<file path="config.mk">
export PLATFORM = asap7
export DESIGN_NAME = dmem_copy_engine
export DESIGN_NICKNAME = d
export VERILOG_FILES = /design/src/rtl/dmem_copy_engine.sv
export SDC_FILE = /design/constraint.sdc
export NUM_CORES = 1
export LEC_CHECK = 0
export ABC_AREA = 1
export BUFFER_PORTS_ARGS = -buffer_cell BUFx3_ASAP7_75t_R
export CORE_ASPECT_RATIO = 1.75
export CORE_UTILIZATION = 30
export CORNER = BC
export DETAILED_ROUTE_END_ITERATION = 7
export PLACE_DENSITY = 0.61
export SYNTH_ARGS = -nofsm -noshare
export SYNTH_HDL_FRONTEND = slang
export SYNTH_SLANG_ARGS = --single-unit
</file>
<file path="constraint.sdc">
# times in ps, capacitances in fF
create_clock -name clk -period 260 [get_ports clk]
set_input_delay 26 -clock clk [delete_from_list [all_inputs] [get_ports clk]]
set_output_delay 26 -clock clk [all_outputs]
set_load 1 [all_outputs]
</file>
<file path="src/rtl/dmem_copy_engine.sv">
`default_nettype none
// ============================================================================
// Module   : dmem_copy_engine
// Brief    : Bus master for the word-addressed data memory; copies or fills a
//            block of words on a single start request.
// Revision : 1.0  initial release
// ============================================================================
module dmem_copy_engine #(
  parameter int LEN_W = 16
) (
  input  logic             clk,
  input  logic             rst,
  input  logic             start,
  input  logic             mode,
  input  logic [31:0]      src_addr,
  input  logic [31:0]      dst_addr,
  input  logic [LEN_W-1:0] len,
  input  logic [31:0]      fill_data,
  input  logic             abort,
  output logic             busy,
  output logic             done,
  output logic [LEN_W-1:0] words_done,
  output logic             mem_read,
  output logic             mem_wrtd,
  output logic [31:0]      mem_address,
  output logic [31:0]      mem_din,
  input  logic [31:0]      mem_dout
);

  typedef enum logic [2:0] {
    S_IDLE = 3'd0,
    S_RD   = 3'd1,
    S_WR   = 3'd2,
    S_FILL = 3'd3,
    S_DONE = 3'd4
  } state_t;

  state_t           r_state;
  state_t           w_next;
  logic [31:0]      r_src;
  logic [31:0]      r_dst;
  logic [31:0]      r_fill;
  logic [31:0]      r_addr_q;
  logic [31:0]      r_din_q;
  logic [LEN_W-1:0] r_rem;
  logic [LEN_W-1:0] r_words_done;

  logic             w_last;
  logic             w_read;
  logic             w_wrtd;
  logic [31:0]      w_addr;
  logic [31:0]      w_din;

  assign w_last = (r_rem == LEN_W'(1));

  always_comb begin
    w_next = r_state;
    case (r_state)
      S_IDLE: begin
        if (start) begin
          if (len == '0)     w_next = S_DONE;
          else if (mode)     w_next = S_FILL;
          else               w_next = S_RD;
        end
      end
      S_RD:   w_next = abort ? S_DONE : S_WR;
      S_WR:   w_next = (abort || w_last) ? S_DONE : S_RD;
      S_FILL: w_next = (abort || w_last) ? S_DONE : S_FILL;
      S_DONE: w_next = S_IDLE;
      default: w_next = S_IDLE;
    endcase
  end

  // Address and data hold their last presented value outside active states.
  always_comb begin
    w_read = 1'b0;
    w_wrtd = 1'b0;
    w_addr = r_addr_q;
    w_din  = r_din_q;
    case (r_state)
      S_RD: begin
        w_read = 1'b1;
        w_addr = r_src;
      end
      S_WR: begin
        w_wrtd = 1'b1;
        w_addr = r_dst;
        w_din  = mem_dout;
      end
      S_FILL: begin
        w_wrtd = 1'b1;
        w_addr = r_dst;
        w_din  = r_fill;
      end
      default: ;
    endcase
  end

  always_ff @(posedge clk) begin
    if (rst) begin
      r_state      <= S_IDLE;
      r_src        <= '0;
      r_dst        <= '0;
      r_fill       <= '0;
      r_addr_q     <= '0;
      r_din_q      <= '0;
      r_rem        <= '0;
      r_words_done <= '0;
    end else begin
      r_state  <= w_next;
      r_addr_q <= w_addr;
      r_din_q  <= w_din;
      case (r_state)
        S_IDLE: begin
          if (start) begin
            r_src        <= src_addr;
            r_dst        <= dst_addr;
            r_rem        <= len;
            r_fill       <= fill_data;
            r_words_done <= '0;
          end
        end
        S_WR: begin
          r_words_done <= r_words_done + LEN_W'(1);
          r_src        <= r_src + 32'd1;
          r_dst        <= r_dst + 32'd1;
          r_rem        <= r_rem - LEN_W'(1);
        end
        S_FILL: begin
          r_words_done <= r_words_done + LEN_W'(1);
          r_dst        <= r_dst + 32'd1;
          r_rem        <= r_rem - LEN_W'(1);
        end
        default: ;
      endcase
    end
  end

  assign busy        = (r_state == S_RD) || (r_state == S_WR) || (r_state == S_FILL);
  assign done        = (r_state == S_DONE);
  assign words_done  = r_words_done;
  assign mem_read    = w_read;
  assign mem_wrtd    = w_wrtd;
  assign mem_address = w_addr;
  assign mem_din     = w_din;

endmodule
`default_nettype wire

</file>
======== Word level (Yosys, flattened, before mapping) ========
Cells that the tools add are included.
storage, ports and cells
  register bits ........................... 195
  output and inout bits ................... 84
  input port bits ......................... 149
  word-level logic and storage cells ...... 48
operators by class
  reductions and logical operators ........ 11
  multiplexer cells ....................... 19
  add/sub/neg operators ................... 4
  equality and inequality tests ........... 6
operator list
  cell                     number
  $pmux W32 S2             4
  $add A32 B1 Y32 const B  2
  $mux W32                 2
  $pmux W16 S2             2
  $mux W16                 2
  $add A16 B1 Y16 const B  1
  $eq A16 B1 Y1 const B    1
  $logic_not A16 Y1        1
  $sub A16 B1 Y16 const B  1
  $mux W3                  5
  $pmux W3 S4              1
  $eq A3 B2 Y1 const B     2
  $reduce_and A2 Y1        3
  $reduce_bool A2 Y1       2
  $eq A3 B1 Y1 const B     1
  $eq A3 B3 Y1 const B     1
  $logic_not A3 Y1         1
  $logic_or A1 B1 Y1       3
  $mux W1                  2
  $mux W2                  1
  $ne A2 B2 Y1 const B     1
  $reduce_or A2 Y1         1

======== Depth between registers and ports, before layout ========
Gate-level depths: netlist (run 1).
  depth after elaboration ................. 4
  mapped depth ............................ 11
  gate-level depth less buffers ........... 10

======== Worst setup path before layout (run 1) ========
No wires, ideal clock.
  path type ............................... flip-flop to flip-flop
  from .................................... reg r_src[1]
  to ...................................... reg r_src[21]
  required time ........................... 246.1 ps
  path slack .............................. 57.2 ps
  stages on the path, launching flop included .. 11
  path buffers ............................ 0
  clock period less this slack ............ 202.8 ps
  setup time .............................. 13.9 ps
  data arrival time ....................... 189.0 ps
  path through ............................ DFFHQNx1 -> NOR2x1 -> NAND2x1 -> NOR2x1 -> NAND2x1 -> NOR2x1 -> NAND2x1 -> INVx1 -> OAI21x1 -> NAND2x1 -> AOI21x1
on the way
  longest elaborated chain between the ends .. 2
ends and longest elaborated chain
  item                    line  source
  start, declared         40    logic [31:0] r_src;
  start signal, assigned  116   r_src <= src_addr;
  start signal, assigned  125   r_src <= r_src + 32'd1;
  $add A32 B1 Y32         125
  $pmux W32 S2            113   case (r_state)
Every way passes these cells.
A chain may end at the register's enable or synchronous reset.

======== Final worst setup path (run 1) ========
  from .................................... reg r_state[2]
  to ...................................... out mem_address[3]
on the way
  longest elaborated chain between the ends .. 3
  elaborated cells on any way between the ends .. 5
  classes of those cells .................. eq/ne: 3; mux: 1; reduce/logical: 1
ends and longest elaborated chain
  item                               line  source
  start, declared                    38    state_t r_state;
  start signal, assigned             110   r_state <= w_next;
  $eq A3 B2 Y1                       80    case (r_state)
  $reduce_or A2 Y1 (no source line)  --
  $pmux W32 S2 *                     80
  end, declared                      25    output logic [31:0] mem_address,
Mark *: on every way between the ends. The rest lies on a longest branch, timed or not.

==> results of run 1 <==
## power breakdown
group / switching, mW / internal, mW
Combinational: 0.772 / 0.701
Clock: 0.548 / 0.759
Sequential: 0.113 / 1.36
Total: 1.43 / 2.82
## final cells by class
cell class | instances | area (µm²)
clock buffer | 23 | 6.605
clock inverter | 9 | 2.027
tap | 228 | 6.648
sequential | 195 | 56.86
fill | 2709 | 325.4
inverter | 181 | 8.223
multi-input combinational | 906 | 96.21
timing repair buffer | 497 | 43.23
## logic make-up (layout without fill, tap and decap cells)
logic type | Yosys count | in the layout
flip-flops | 195 | 195
AO/OA/AOI/OAI | 402 | 402
AND/OR/NAND/NOR | 493 | 493
XOR/XNOR | 11 | 11
buffers and inverters | 260 | 710
## cells in the mapped netlist (10+ instances only)
| master | n | area share, % |
|---|---|---|
| NAND2x1 | 129 | 6.8 |
| BUFx3 | 11 | 0.58 |
| NOR2x1 | 147 | 7.8 |
| OAI21x1 | 44 | 3.1 |
| AO22x1 | 12 | 0.95 |
| XOR2x2 | 11 | 1.1 |
| NAND3x1 | 12 | 1.2 |
| AOI21x1 | 89 | 6.3 |
| INVx1 | 174 | 4.6 |
| DFFHQNx1 | 195 | 34 |
| AOI22x1 | 14 | 1.2 |
| AO21x1 | 39 | 2.1 |
| OA21x2 | 108 | 6.6 |
| AND2x2 | 97 | 5.1 |
| NOR3x1 | 10 | 0.97 |
| AND3x1 | 64 | 3.4 |
| BUFx2 | 66 | 2.9 |
| AO32x1 | 19 | 1.3 |
| AO221x1 | 64 | 5.6 |
## state kept, by name, indices dropped and copies added (netlist names)
signal	cells
r_addr_q	32
r_din_q	32
r_dst	32
r_fill	32
r_src	32
r_rem	16
words_done	16
r_state	3
## per-stage QoR
step / hold slack [ps] / TNS (ps) / util (%) / total power [mW] / setup slack (ps)
2_1_floorplan: 30.14 / 0 / - / 2.496 / 57.15
3_3_place_gp: 42.53 / 0 / 34.86 / 2.798 / 34.57
3_5_place_dp: 42.76 / 0 / 34.86 / 2.805 / 32.95
4_1_cts: 0.1115 / -9.167 / 40.24 / 4.269 / -1.613
5_1_grt: 0.7847 / -125.8 / 40.32 / 4.372 / -5.419
6_report: 2.921 / 0 / 40.32 / 4.258 / 0.3739
## critical path, cell delays in order, from the launching register on
cell      delay [ps]
DFFHQNx1          42
BUFx6f            16
INVx4              6
NOR2x2            13
BUFx6f            18
BUFx12f           15
AO221x1           34
BUFx3             16
## per-layer routing
layer | vias to the layer above | part of all wire (%)
M1 | 5432 | -
M2 | 7574 | 35
M3 | 792 | 53
M4 | 122 | 9.0
M5 | 2 | 3.1
M6 | 0 | 0
M7 | - | 0
## timing repair
| item | CTS | global route |
|---|---|---|
| hold buffers | 213 | 0 |
| endpoints found under the hold margin | 143 | 0 |
| endpoints found under the setup margin | 64 | 53 |
| setup buffers | 18 | 2 |
| gates cloned | 4 | 1 |
| resized for setup | 60 | 7 |
| pin swaps | 16 | 3 |
## path summary, 6_finish.rpt
path                            from                      to  slack, ps  cells after the start
min                     dst_addr[31]  r_dst[31]$_SDFFE_PP0P_          3                      5
max          r_state[2]$_SDFFE_PP0P_          mem_address[3]        0.4                      7
max reg2reg  r_state[1]$_SDFFE_PP0P_  r_dst[26]$_SDFFE_PP0P_         10                     11
min reg2reg   r_src[11]$_SDFFE_PP0P_  r_src[11]$_SDFFE_PP0P_         44                      1
==> run summary, run 1 <==
The share of layout cells above drive strength 1 came out at 44.28%. Power spread over the standard cell area amounts to 19370 mW/mm². The highest-utilization routing layer at the global route stage is M3. The simple-gate portion of the synthesized area came out at 27.78%. The number of global-route vias before repair came to 13450. Synthesis produced a netlist with a net count of 1510.

Setup repair after global routing could not meet its margin everywhere. During I/O placement, the number of pins put on the boundary was 233. The clock skew came out at 5.070 ps. The total placed instance area came out at 190.0 µm². The routed via count came out at 13922.

The path class of the tightest hold or removal check is in -> reg. The number of library cell types mapped by synthesis is 36. The floorplan has 114 rows. The final-report max-slew violation count is 0. Data on the critical path arrives at its endpoint at 234 ps. The final routed wire length divided by cell count came out at 2.427 µm. For this configuration, the core starts out at a cell density of 30.42%.

The peak supply drop came out at 0.008759 V. The TritonCTS clock tree is built. The synthesized design contains 195 register bits. The average instance area after synthesis is 0.1219 µm². The share of synthesized cell area in full adder, half adder and majority cells came out at 0%.

In the global route stage, M3 resource usage came out at 20.32%. The largest family of logic cells by synthesized area is compound AO/OA/AOI/OAI gates. The area growth from synthesis to layout is 32.52%. The required time of the critical path is 234 ps. The flow ran to the end, and the final reports show no timing, DRC or antenna violations. The total clock sinks is 195. The count of endpoints failing setup in the final report came out at 0. The global-route wire length before repair came out at 7407 µm.

The height of the die is 33.11 µm. The number of nets in the final layout came out at 1947. The root buffer cell chosen for the clock tree is BUFx8.

From left edge to right edge, the die measures 19.77 µm. The maximum achievable frequency came out at 3852 MHz. The proportion of synthesized chip area in sequential cells is 34.28%. The Yosys warning count came out at 1. For this run, global-route usage on M4 was measured as 2.820%. The via-per-instance ratio came out at 6.828. The worst setup path is launched from a register.

The detailed router put a total of 1723 µm of wire on M2. Detailed placement ended at an HPWL of 3634 µm. The async set-reset flop share out of synthesis is 0%. The total count of hold-check failures in the final report came out at 0.

The post-route clock period utilization is 99.86%. The wire length on M3 came out at 2628 µm. The clock slew seen by the registers of the worst setup and hold paths is 14 ps. The TritonCTS buffer count is 17. The number of design rule violations left after detail routing came out at 0. The number of antenna diodes in the final layout is 0.

The number of buffers added on ports came out at 232. The M2 usage in global routing is 18.20%. The total number of H-tree levels is 4.

In this run the deepest clock path goes through 2 buffers. The M4 wire length is 446 µm. Entering global routing, the biggest net connects 61 pins. The area fraction in compound gates after synthesis came out at 28.36%. The global routing usage summed across all routing layers is 9.128%. In this run the static leakage power is 137.6 nW. The core area is 545.2 µm². The path type of the worst setup path is reg -> out.

The final instance count without filler cells came out at 2039. The die outline area is 654.6 µm². The maximum net fanout on the critical path is 28. The number of iterations in the first detailed-routing pass is 4. In this run, placement finished with an instance count of 1770. For the worst-skew pair, the clock arrives at the later sink with an insertion delay of 62 ps. The global-route congestion overflow total is 0. The final RePlAce weighted congestion came out at 0.5732.

After Yosys synthesis, XOR and XNOR cells account for 1.064% of the synthesized area. The wire length after detailed routing is 4949 µm. For this run, the leading register cell type out of synthesis is DFFHQNx1. The post-route minimum period came out at 259.6 ps. The tool flagged a number of max-cap violations equal to 0. The worst pin sits at a relative slew slack of 59.73%. The number of antenna-violating nets in the routed design is 0.

The slew at the pin closest to its max-slew limit came out at 128.9 ps. The endpoint class of the critical path is an output port. The cell area that synthesis handed to floorplanning was 165.9 µm². The DRC marker count from the first detailed-route iteration is 283.

The most frequent standard cell in the layout excluding fill and tap cells is BUFx3. After technology mapping, the gate count stands at 1361. The library cells used most frequently in the layout, excluding fill and tap cells, are 254 x BUFx3, 214 x BUFx2, 195 x DFFHQNx1, 171 x INVx1. The cell area after layout came out at 219.8 µm².
(Power assumes the default switching activity.)
==> run 2, diff against run 1 <==
--- a/config.mk
+++ b/config.mk
@@ -8,10 +8,10 @@
 export ABC_AREA = 1
 export BUFFER_PORTS_ARGS = -buffer_cell BUFx3_ASAP7_75t_R
 export CORE_ASPECT_RATIO = 1.75
-export CORE_UTILIZATION = 30
+export CORE_UTILIZATION = 55
 export CORNER = BC
 export DETAILED_ROUTE_END_ITERATION = 7
-export PLACE_DENSITY = 0.61
+export PLACE_DENSITY = 0.91
 export SYNTH_ARGS = -nofsm -noshare
 export SYNTH_HDL_FRONTEND = slang
 export SYNTH_SLANG_ARGS = --single-unit
==> run 2 against run 1 <==
Net effect:
- the flow now finishes with violations (negative setup slack)
- final cell count decreased by 1.9%
- worst hold slack improved by 0.089 ps
- critical path depth unchanged
- clock power decreased by 6%
- setup slack got worse by 6.9 ps
- design area increased by 0.13%
- power decreased by 0.43%
==> run summary, run 2 (synthesis gave the netlist of run 1 again) <==
In this run the static leakage power is 141.2 nW. The post-route clock period utilization came out at 102.5%. Dividing the detail-routed via count by the number of cells gives 7.392. The clock latency on the worst-skew pair is 61 ps. The worst hold path was traced through 4 stages. The number of global-route vias before repair is 13372. The maximum number of pins on one net before global-route repair is 61.

The core area is 296.4 µm². The slew at the pin closest to its max-slew limit is 166.5 ps. The startpoint identified for the worst register-to-register timing path is r_state[2]$_SDFFE_PP0P_.

The total clock sinks came out at 195. The final RePlAce weighted congestion is 0.6358. The worst setup path is launched from a register. Once the floorplan was initialized, standard cells occupied 55.96% of the core. Per report_power, the clock group accounts for 28.9% of the total.

In this run, CTS created clock tree buffers numbering 17. Setup repair after global routing could not meet its margin everywhere. Leaving out fill and tap cells, the most frequent cells in the layout are 287 x BUFx3, 195 x BUFx2, 192 x DFFHQNx1, 172 x INVx1, 129 x NOR2x1.

The count of endpoints failing setup in the final report is 33. The post-synthesis to final-layout area growth came out at 32.69%. After the last flow step, the layout net total stands at 1971. The final-report max-slew violation count was 0. The DRC marker count from the first detailed-route iteration came out at 370. The total count of hold-check failures in the final report came out at 0. The global routing usage summed across all routing layers came out at 14.05%. The max-cap violation count is 0.

The tightest min-delay check is of the in -> reg type. For the worst flop-to-flop path, the logic depth is 9. Of the total power, combinational logic draws 36.1%. The final instance count without filler cells came out at 2001. The clock slew seen by the registers of the worst setup and hold paths came out at 12 ps. The final routed wire length divided by cell count came out at 2.406 µm. The peak supply drop is 0.007138 V. The net switching power is 1.406 mW. The global-route wire length before repair came out at 6754 µm. The clock root buffer is BUFx8. Data on the critical path is required at its endpoint by 234 ps.

The routed via count is 14792. In this run the remaining antenna-violating nets after routing total 0. The library cell used most frequently in the layout, excluding fill and tap cells, is BUFx3. In this run the horizontal extent of the chip is 15.13 µm.

The relative contribution of sequential cells to total power is 35.0%. The number of buffers added on ports is 232. The worst hold path begins at src_addr[4].

Power spread over the standard cell area amounts to 19260 mW/mm². The power after layout came out at 4.240 mW. The switching share of total power is 33.16%.

After detailed placement, the total cell area comes to 188.0 µm². The worst setup path is of the reg -> out kind. The run finished, with violations left. The first detailed-routing pass took 4 iterations.

STA classifies the critical path endpoint as an output port. The number of placed instances with taps included is 1709. The die outline area is 377.8 µm².

The wire length after detailed routing came out at 4814 µm. The worst hold path terminates at r_src[4]$_SDFFE_PP0P_. Once detailed placement completed, the half-perimeter wirelength came to 3093 µm.

The count of inserted antenna diode cells is 0. The clock skew came out at 5.460 ps. The number of design rule violations left after detail routing is 0. The cell area after layout came out at 220.1 µm². The final design utilization is 74.26%. The total number of H-tree levels is 4. TritonCTS built the clock tree. The maximum net fanout on the critical path came out at 12. The height of the die is 24.97 µm. The internal power consumption came out at 2.834 mW. Pin placement for this block handled 233 I/O pins. Measured against its own limit, the worst slew margin works out to 47.96%. Based on the critical path, the design can be clocked at up to 3753 MHz.

In this run the critical register-to-register path is captured at r_dst[21]$_SDFFE_PP0P_. The global-route congestion overflow total is 0. For flop-to-flop paths, the worst setup slack is 11 ps.

The minimum setup slack in the final design is -6.484 ps. The number of buffers on the longest clock path came out at 2. In the final layout, the share of cells above drive strength 1 is 45.66%. The critical path arrival is 240 ps. The post-route minimum period came out at 266.5 ps. The row count came out at 84. The checks that failed: negative setup slack.
[run 2: cell types whose count changed in the layout (fill, tap and decap cells not counted), moves of 4 or more]
cell | previous run | this run
BUFx12 | 0 | 4
AND3x1 | 62 | 52
AND3x2 | 0 | 8
BUFx2 | 214 | 195
CKINVDCx6p67 | 4 | 0
BUFx3 | 254 | 287
[run 2: area by class of cell]
cell class / instances / area, µm²
multi-input cells: 907 / 96.77
inverters: 181 / 8.136
repair buffers: 520 / 45.96
clock buffers: 23 / 6.474
clock inverters: 7 / 0.9477
well taps: 168 / 4.899
fillers: 1238 / 76.30
flip-flops and latches: 195 / 56.91
[run 2: per-stage QoR]
stage	setup TNS (ps)	hold slack, ps	worst slack (ps)
floorplan	0	30.14	57.15
global placement	0	42.40	21.74
detailed placement	0	42.72	18.11
CTS	-15.37	0.1650	-3.717
global route	-421.6	0.8794	-13.82
finish	-92.06	3.009	-6.484
[run 2: worst max path at each step]
stage | from | endpoint | depth (start not counted)
finish | r_state[1]$_SDFFE_PP0P_ | mem_din[11] | 7
global route | r_state[2]$_SDFFE_PP0P_ | mem_din[12] | 6
CTS | r_state[1]$_SDFFE_PP0P_ | mem_din[5] | 7
detailed placement | r_state[0]$_SDFFE_PP0P_ | r_dst[23]$_SDFFE_PP0P_ | 8
global placement | r_state[2]$_SDFFE_PP0P_ | words_done[15]$_SDFFE_PP0P_ | 8
floorplan | r_src[1]$_SDFFE_PP0P_ | r_src[21]$_SDFFE_PP0P_ | 10
[run 2: power by group through the flow]
stage,combinational [mW],sequential [mW],clock (mW)
2_1_floorplan,1.00,1.49,0
3_3_place_gp,1.25,1.51,0
3_5_place_dp,1.26,1.51,0
4_1_cts,1.38,1.48,1.22
5_1_grt,1.57,1.49,1.26
6_report,1.53,1.48,1.23
[run 2: critical path, cell delays in order, from the launching register on]
cell	delay [ps]
DFFHQNx2	48
BUFx6f	17
NOR2x2	16
BUFx16f	20
BUFx3	18
NOR2x1	7
AO221x1	28
BUFx3	16
[run 2: layer usage]
metal  wire length, µm  track usage (%)
M4                 640            4.705
M3                2629            32.21
M2                1336            26.19
M6                   0                0
M7                   6           0.1797
M5                 201            4.365
[run 2: what timing repair did]
action                                 4_1_cts  5_1_grt
pin swaps                                    3       31
gates resized for setup                     38       69
hold buffers                               193        2
endpoints found under the hold margin      140        2
setup endpoints to repair                   65       63
setup buffers                                6       50
cloned                                       3       11
==> run 3, diff against run 2 <==
--- a/config.mk
+++ b/config.mk
@@ -5,7 +5,6 @@
 export SDC_FILE = /design/constraint.sdc
 export NUM_CORES = 1
 export LEC_CHECK = 0
-export ABC_AREA = 1
 export BUFFER_PORTS_ARGS = -buffer_cell BUFx3_ASAP7_75t_R
 export CORE_ASPECT_RATIO = 1.75
 export CORE_UTILIZATION = 55
==> constraint.sdc (replaced) <==
# times in ps, capacitances in fF
create_clock -name clk -period 290 [get_ports clk]
set_input_delay 14.5 -clock clk [delete_from_list [all_inputs] [get_ports clk]]
set_output_delay 14.5 -clock clk [all_outputs]
set_load 1 [all_outputs]
==> run 3 against run 2 <==
Net effect:
- the flow still finishes with violations (negative setup slack)
- first-iteration DRC count is 38% higher
- register-to-register slack improved by 17 ps
- worst hold slack worse by 1.4 ps
- wire length decreased by 4.9%
- flip-flop and latch count did not move
- combinational power hardly changed
- critical endpoint is now mem_din[16]
==> run summary, run 3 <==
The share of layout cells above drive strength 1 came out at 49.12%. After synthesis the netlist holds a flip-flop and latch count of 195. The final instance count without filler cells came out at 1874. The worst setup path is captured at an output port. The global routing usage summed across all routing layers is 15.12%.

The startpoint of the worst setup timing path is r_state[1]$_SDFFE_PP0P_. The final routed wire length divided by cell count is 2.444 µm. The synthesized netlist net count came out at 1374.

The tree is rooted in a BUFx8. Summed over all nets, wire length on M4 after detailed routing comes to 626 µm. The headroom to the max-slew limit came out at 27.99%. The largest family of logic cells by synthesized area is compound AO/OA/AOI/OAI gates. In this run the cell area of the synthesized design comes to 157.9 µm². The final critical path takes up 111.4% of the cycle.

The detailed-placement wirelength estimate is 2885 µm. The post-route M2 wirelength is 1350 µm. The number of placed I/O pins is 233.

Data on the critical path arrives at its endpoint at 309 ps. The minimum setup slack in the final design is -33.19 ps. The top-area cell type share of the netlist area came out at 36.01%. The power after layout is 4.185 mW.

The cell accounting for the most synthesized area is DFFHQNx1. TritonCTS built the clock tree. The area fraction in compound gates after synthesis came out at 33.30%. The routed layout has 14901 vias. The internal power consumption came out at 2.802 mW.

Counting tap cells, the placed design contains a total of 1538 instances. Adding up every negative setup slack in the final design gives -750.1 ps. The TritonCTS buffer count is 17. The maximum net fanout on the critical path came out at 51. The highest layer touched by signal routing is M6.

The worst min-delay path category is in -> reg. For this run, the detailed router's first-pass iteration total came to 4. The simple-gate portion of the synthesized area came out at 21.17%. The first global-routing pass estimated 6996 µm of wire. The core area is 282.2 µm². The post-synthesis cell count came out at 1225. The share of synthesized cell area in full adder, half adder and majority cells came out at 0%. The category of the worst setup path launch point is a register. The Yosys warning count came out at 1. The post-synthesis to final-layout area growth is 32.42%. The via-per-instance ratio is 7.951. The total count of hold-check failures in the final report is 0. The required time of the critical path is 276 ps.

Between clock sinks in the finished design, the worst skew comes to 6.916 ps. The count of nets left with antenna violations once routing finished came out at 0. The clock latency on the worst-skew pair came out at 62 ps.

For this design the total switching power over the nets is 1.383 mW. The share of total power dissipated in sequential elements is 34.9%. The run finished, with violations left. The checks that failed: negative setup slack.

The worst register-to-register path begins at r_src[0]$_SDFFE_PP0P_. The proportion of synthesized chip area in sequential cells is 36.01%. Hold is met by 1.591 ps. The slew at the pin closest to its max-slew limit came out at 230.4 ps. The wire length on M3 came out at 2383 µm.

At the end of the flow, the number of nets in the layout was 1846. The total clock sinks came out at 195. The cell area after layout came out at 209.1 µm².

Of the total power, the share spent switching nets is 33.04%. The total power density per cell area is 20020 mW/mm². Of all flip-flops after synthesis, the portion carrying an async set or reset was 0%. The DRC marker count from the first detailed-route iteration is 510.

The worst-case IR drop observed on VDD is 0.008009 V. The number of buffers added on ports came out at 232. Among all cell types in the netlist, the one instantiated most often is DFFHQNx1.

The total placed instance area is 177.8 µm². The floorplan has 82 rows. The die outline area is 361.5 µm².

The maximum number of pins on one net before global-route repair is 66. The number of global-route vias before repair was 13644. The final RePlAce weighted congestion is 0.6362. Setup violations remaining at the end of the flow were counted as 32. The prevailing post-synth register cell is DFFHQNx1. The number of design rule violations left after detail routing is 0.

In the layout the commonest cells are 303 x BUFx2, 253 x BUFx3, 192 x DFFHQNx1, 106 x INVx1, 87 x NAND2x1. The max-cap violation count came out at 0. The final-report max-slew violation count came to 0. The number of library cell types mapped by synthesis is 36. The clock network is responsible for 28.6% of the overall power. Leaving out fill and tap cells, the most frequent cell in the layout is BUFx2. The proportion of power drawn by combinational gates is 36.5%. The average instance area after synthesis is 0.1289 µm². The count of buffers added by post-CTS timing repair for setup is 0.

The leakage power is 126.7 nW. Based on the critical path, the design can be clocked at up to 3094 MHz. The start point of the worst min-delay path is src_addr[13]. The clock slew seen by the registers of the worst setup and hold paths came out at 13 ps.

The total number of H-tree levels came out at 4. After Yosys synthesis, XOR and XNOR cells account for 1.117% of the synthesized area. The number of buffers on the longest clock path came out at 2. The commonest cells after synthesis are 195 x DFFHQNx1, 108 x INVx1, 105 x BUFx2. The die is 24.41 µm tall. The post-route minimum period is 323.2 ps. The worst setup path is of the reg -> out kind. The worst slack after detailed placement came out at 41.85 ps.

Summed over all layers, the routed wires come to 4580 µm. The horizontal die dimension came out at 14.81 µm. The count of inserted antenna diode cells is 0. The final design utilization is 74.11%. The global-route congestion overflow total came out at 0. The effective utilization at floorplan came out at 55.96%. Yosys attributes the largest share of cell area to DFFHQNx1 36%, OA211x2 5.5%, NAND2x1 5.0%.
[run 3: cell types whose count changed in the layout (fill, tap and decap cells not counted), moves of 30 or more]
cell     previous run  this run
BUFx2             195       303
NOR2x1            129        37
OA211x2             6        74
INVx1             172       106
OA21x2            108        64
NAND2x1           128        87
OR3x1               1        42
AND2x2             96        62
BUFx3             287       253
AOI21x1            89        59
[run 3: area by class of cell]
cell class / instances / area, µm²
well taps: 164 / 4.782
repair buffers: 565 / 45.49
clock inverters: 11 / 2.172
fillers: 1072 / 73.06
multi-input cells: 808 / 87.95
flip-flops and latches: 195 / 56.91
repair inverters: 1 / 0.05832
inverters: 109 / 4.884
clock buffers: 21 / 6.853
[run 3: metal layers]
| metal | GRT usage [%] | up-vias |
|---|---|---|
| M6 | 0 | 0 |
| M5 | 5.361 | 4 |
| M1 | - | 5439 |
| M3 | 32.82 | 1451 |
| M7 | 0 | - |
| M2 | 31.34 | 7789 |
| M4 | 3.801 | 218 |
[run 3: kinds of logic after synthesis]
group | count (synthesis)
buffers and inverters | 222
xor gates and xnor gates | 11
AOI/OAI and AO/OA | 436
DFF | 195
and+or+nand+nor | 361
[run 3: power by group through the flow]
stage	sequential, mW	clock, mW	combinational, mW
6_report	1.46	1.20	1.53
5_1_grt	1.47	1.23	1.57
4_1_cts	1.45	1.19	1.49
3_5_place_dp	1.48	0	1.36
3_3_place_gp	1.48	0	1.35
2_1_floorplan	1.45	0	1.03
[run 3: final timing paths]
path                            end  slack (ps)  depth (start not counted)
max                     mem_din[16]         -33                          5
min          r_src[13]$_SDFFE_PP0P_           2                          4
max reg2reg  r_src[27]$_SDFFE_PP0P_          28                          6
min reg2reg  r_din_q[24]$_SDFF_PP0_          47                          2
[run 3: what timing repair did]
item	4_1_cts	5_1_grt
pin swaps	0	0
setup endpoints to repair	12	20
resized for setup	3	3
gates cloned	0	1
endpoints found under the hold margin	155	0
hold buffers	303	0
[run 3: worst max-delay path: stages, from the launching register on]
cell and delay [ps]:
DFFHQNx2 57, INVx5 18, NAND2x2 11, BUFx4 34, AOI21x1 36, BUFx3 20
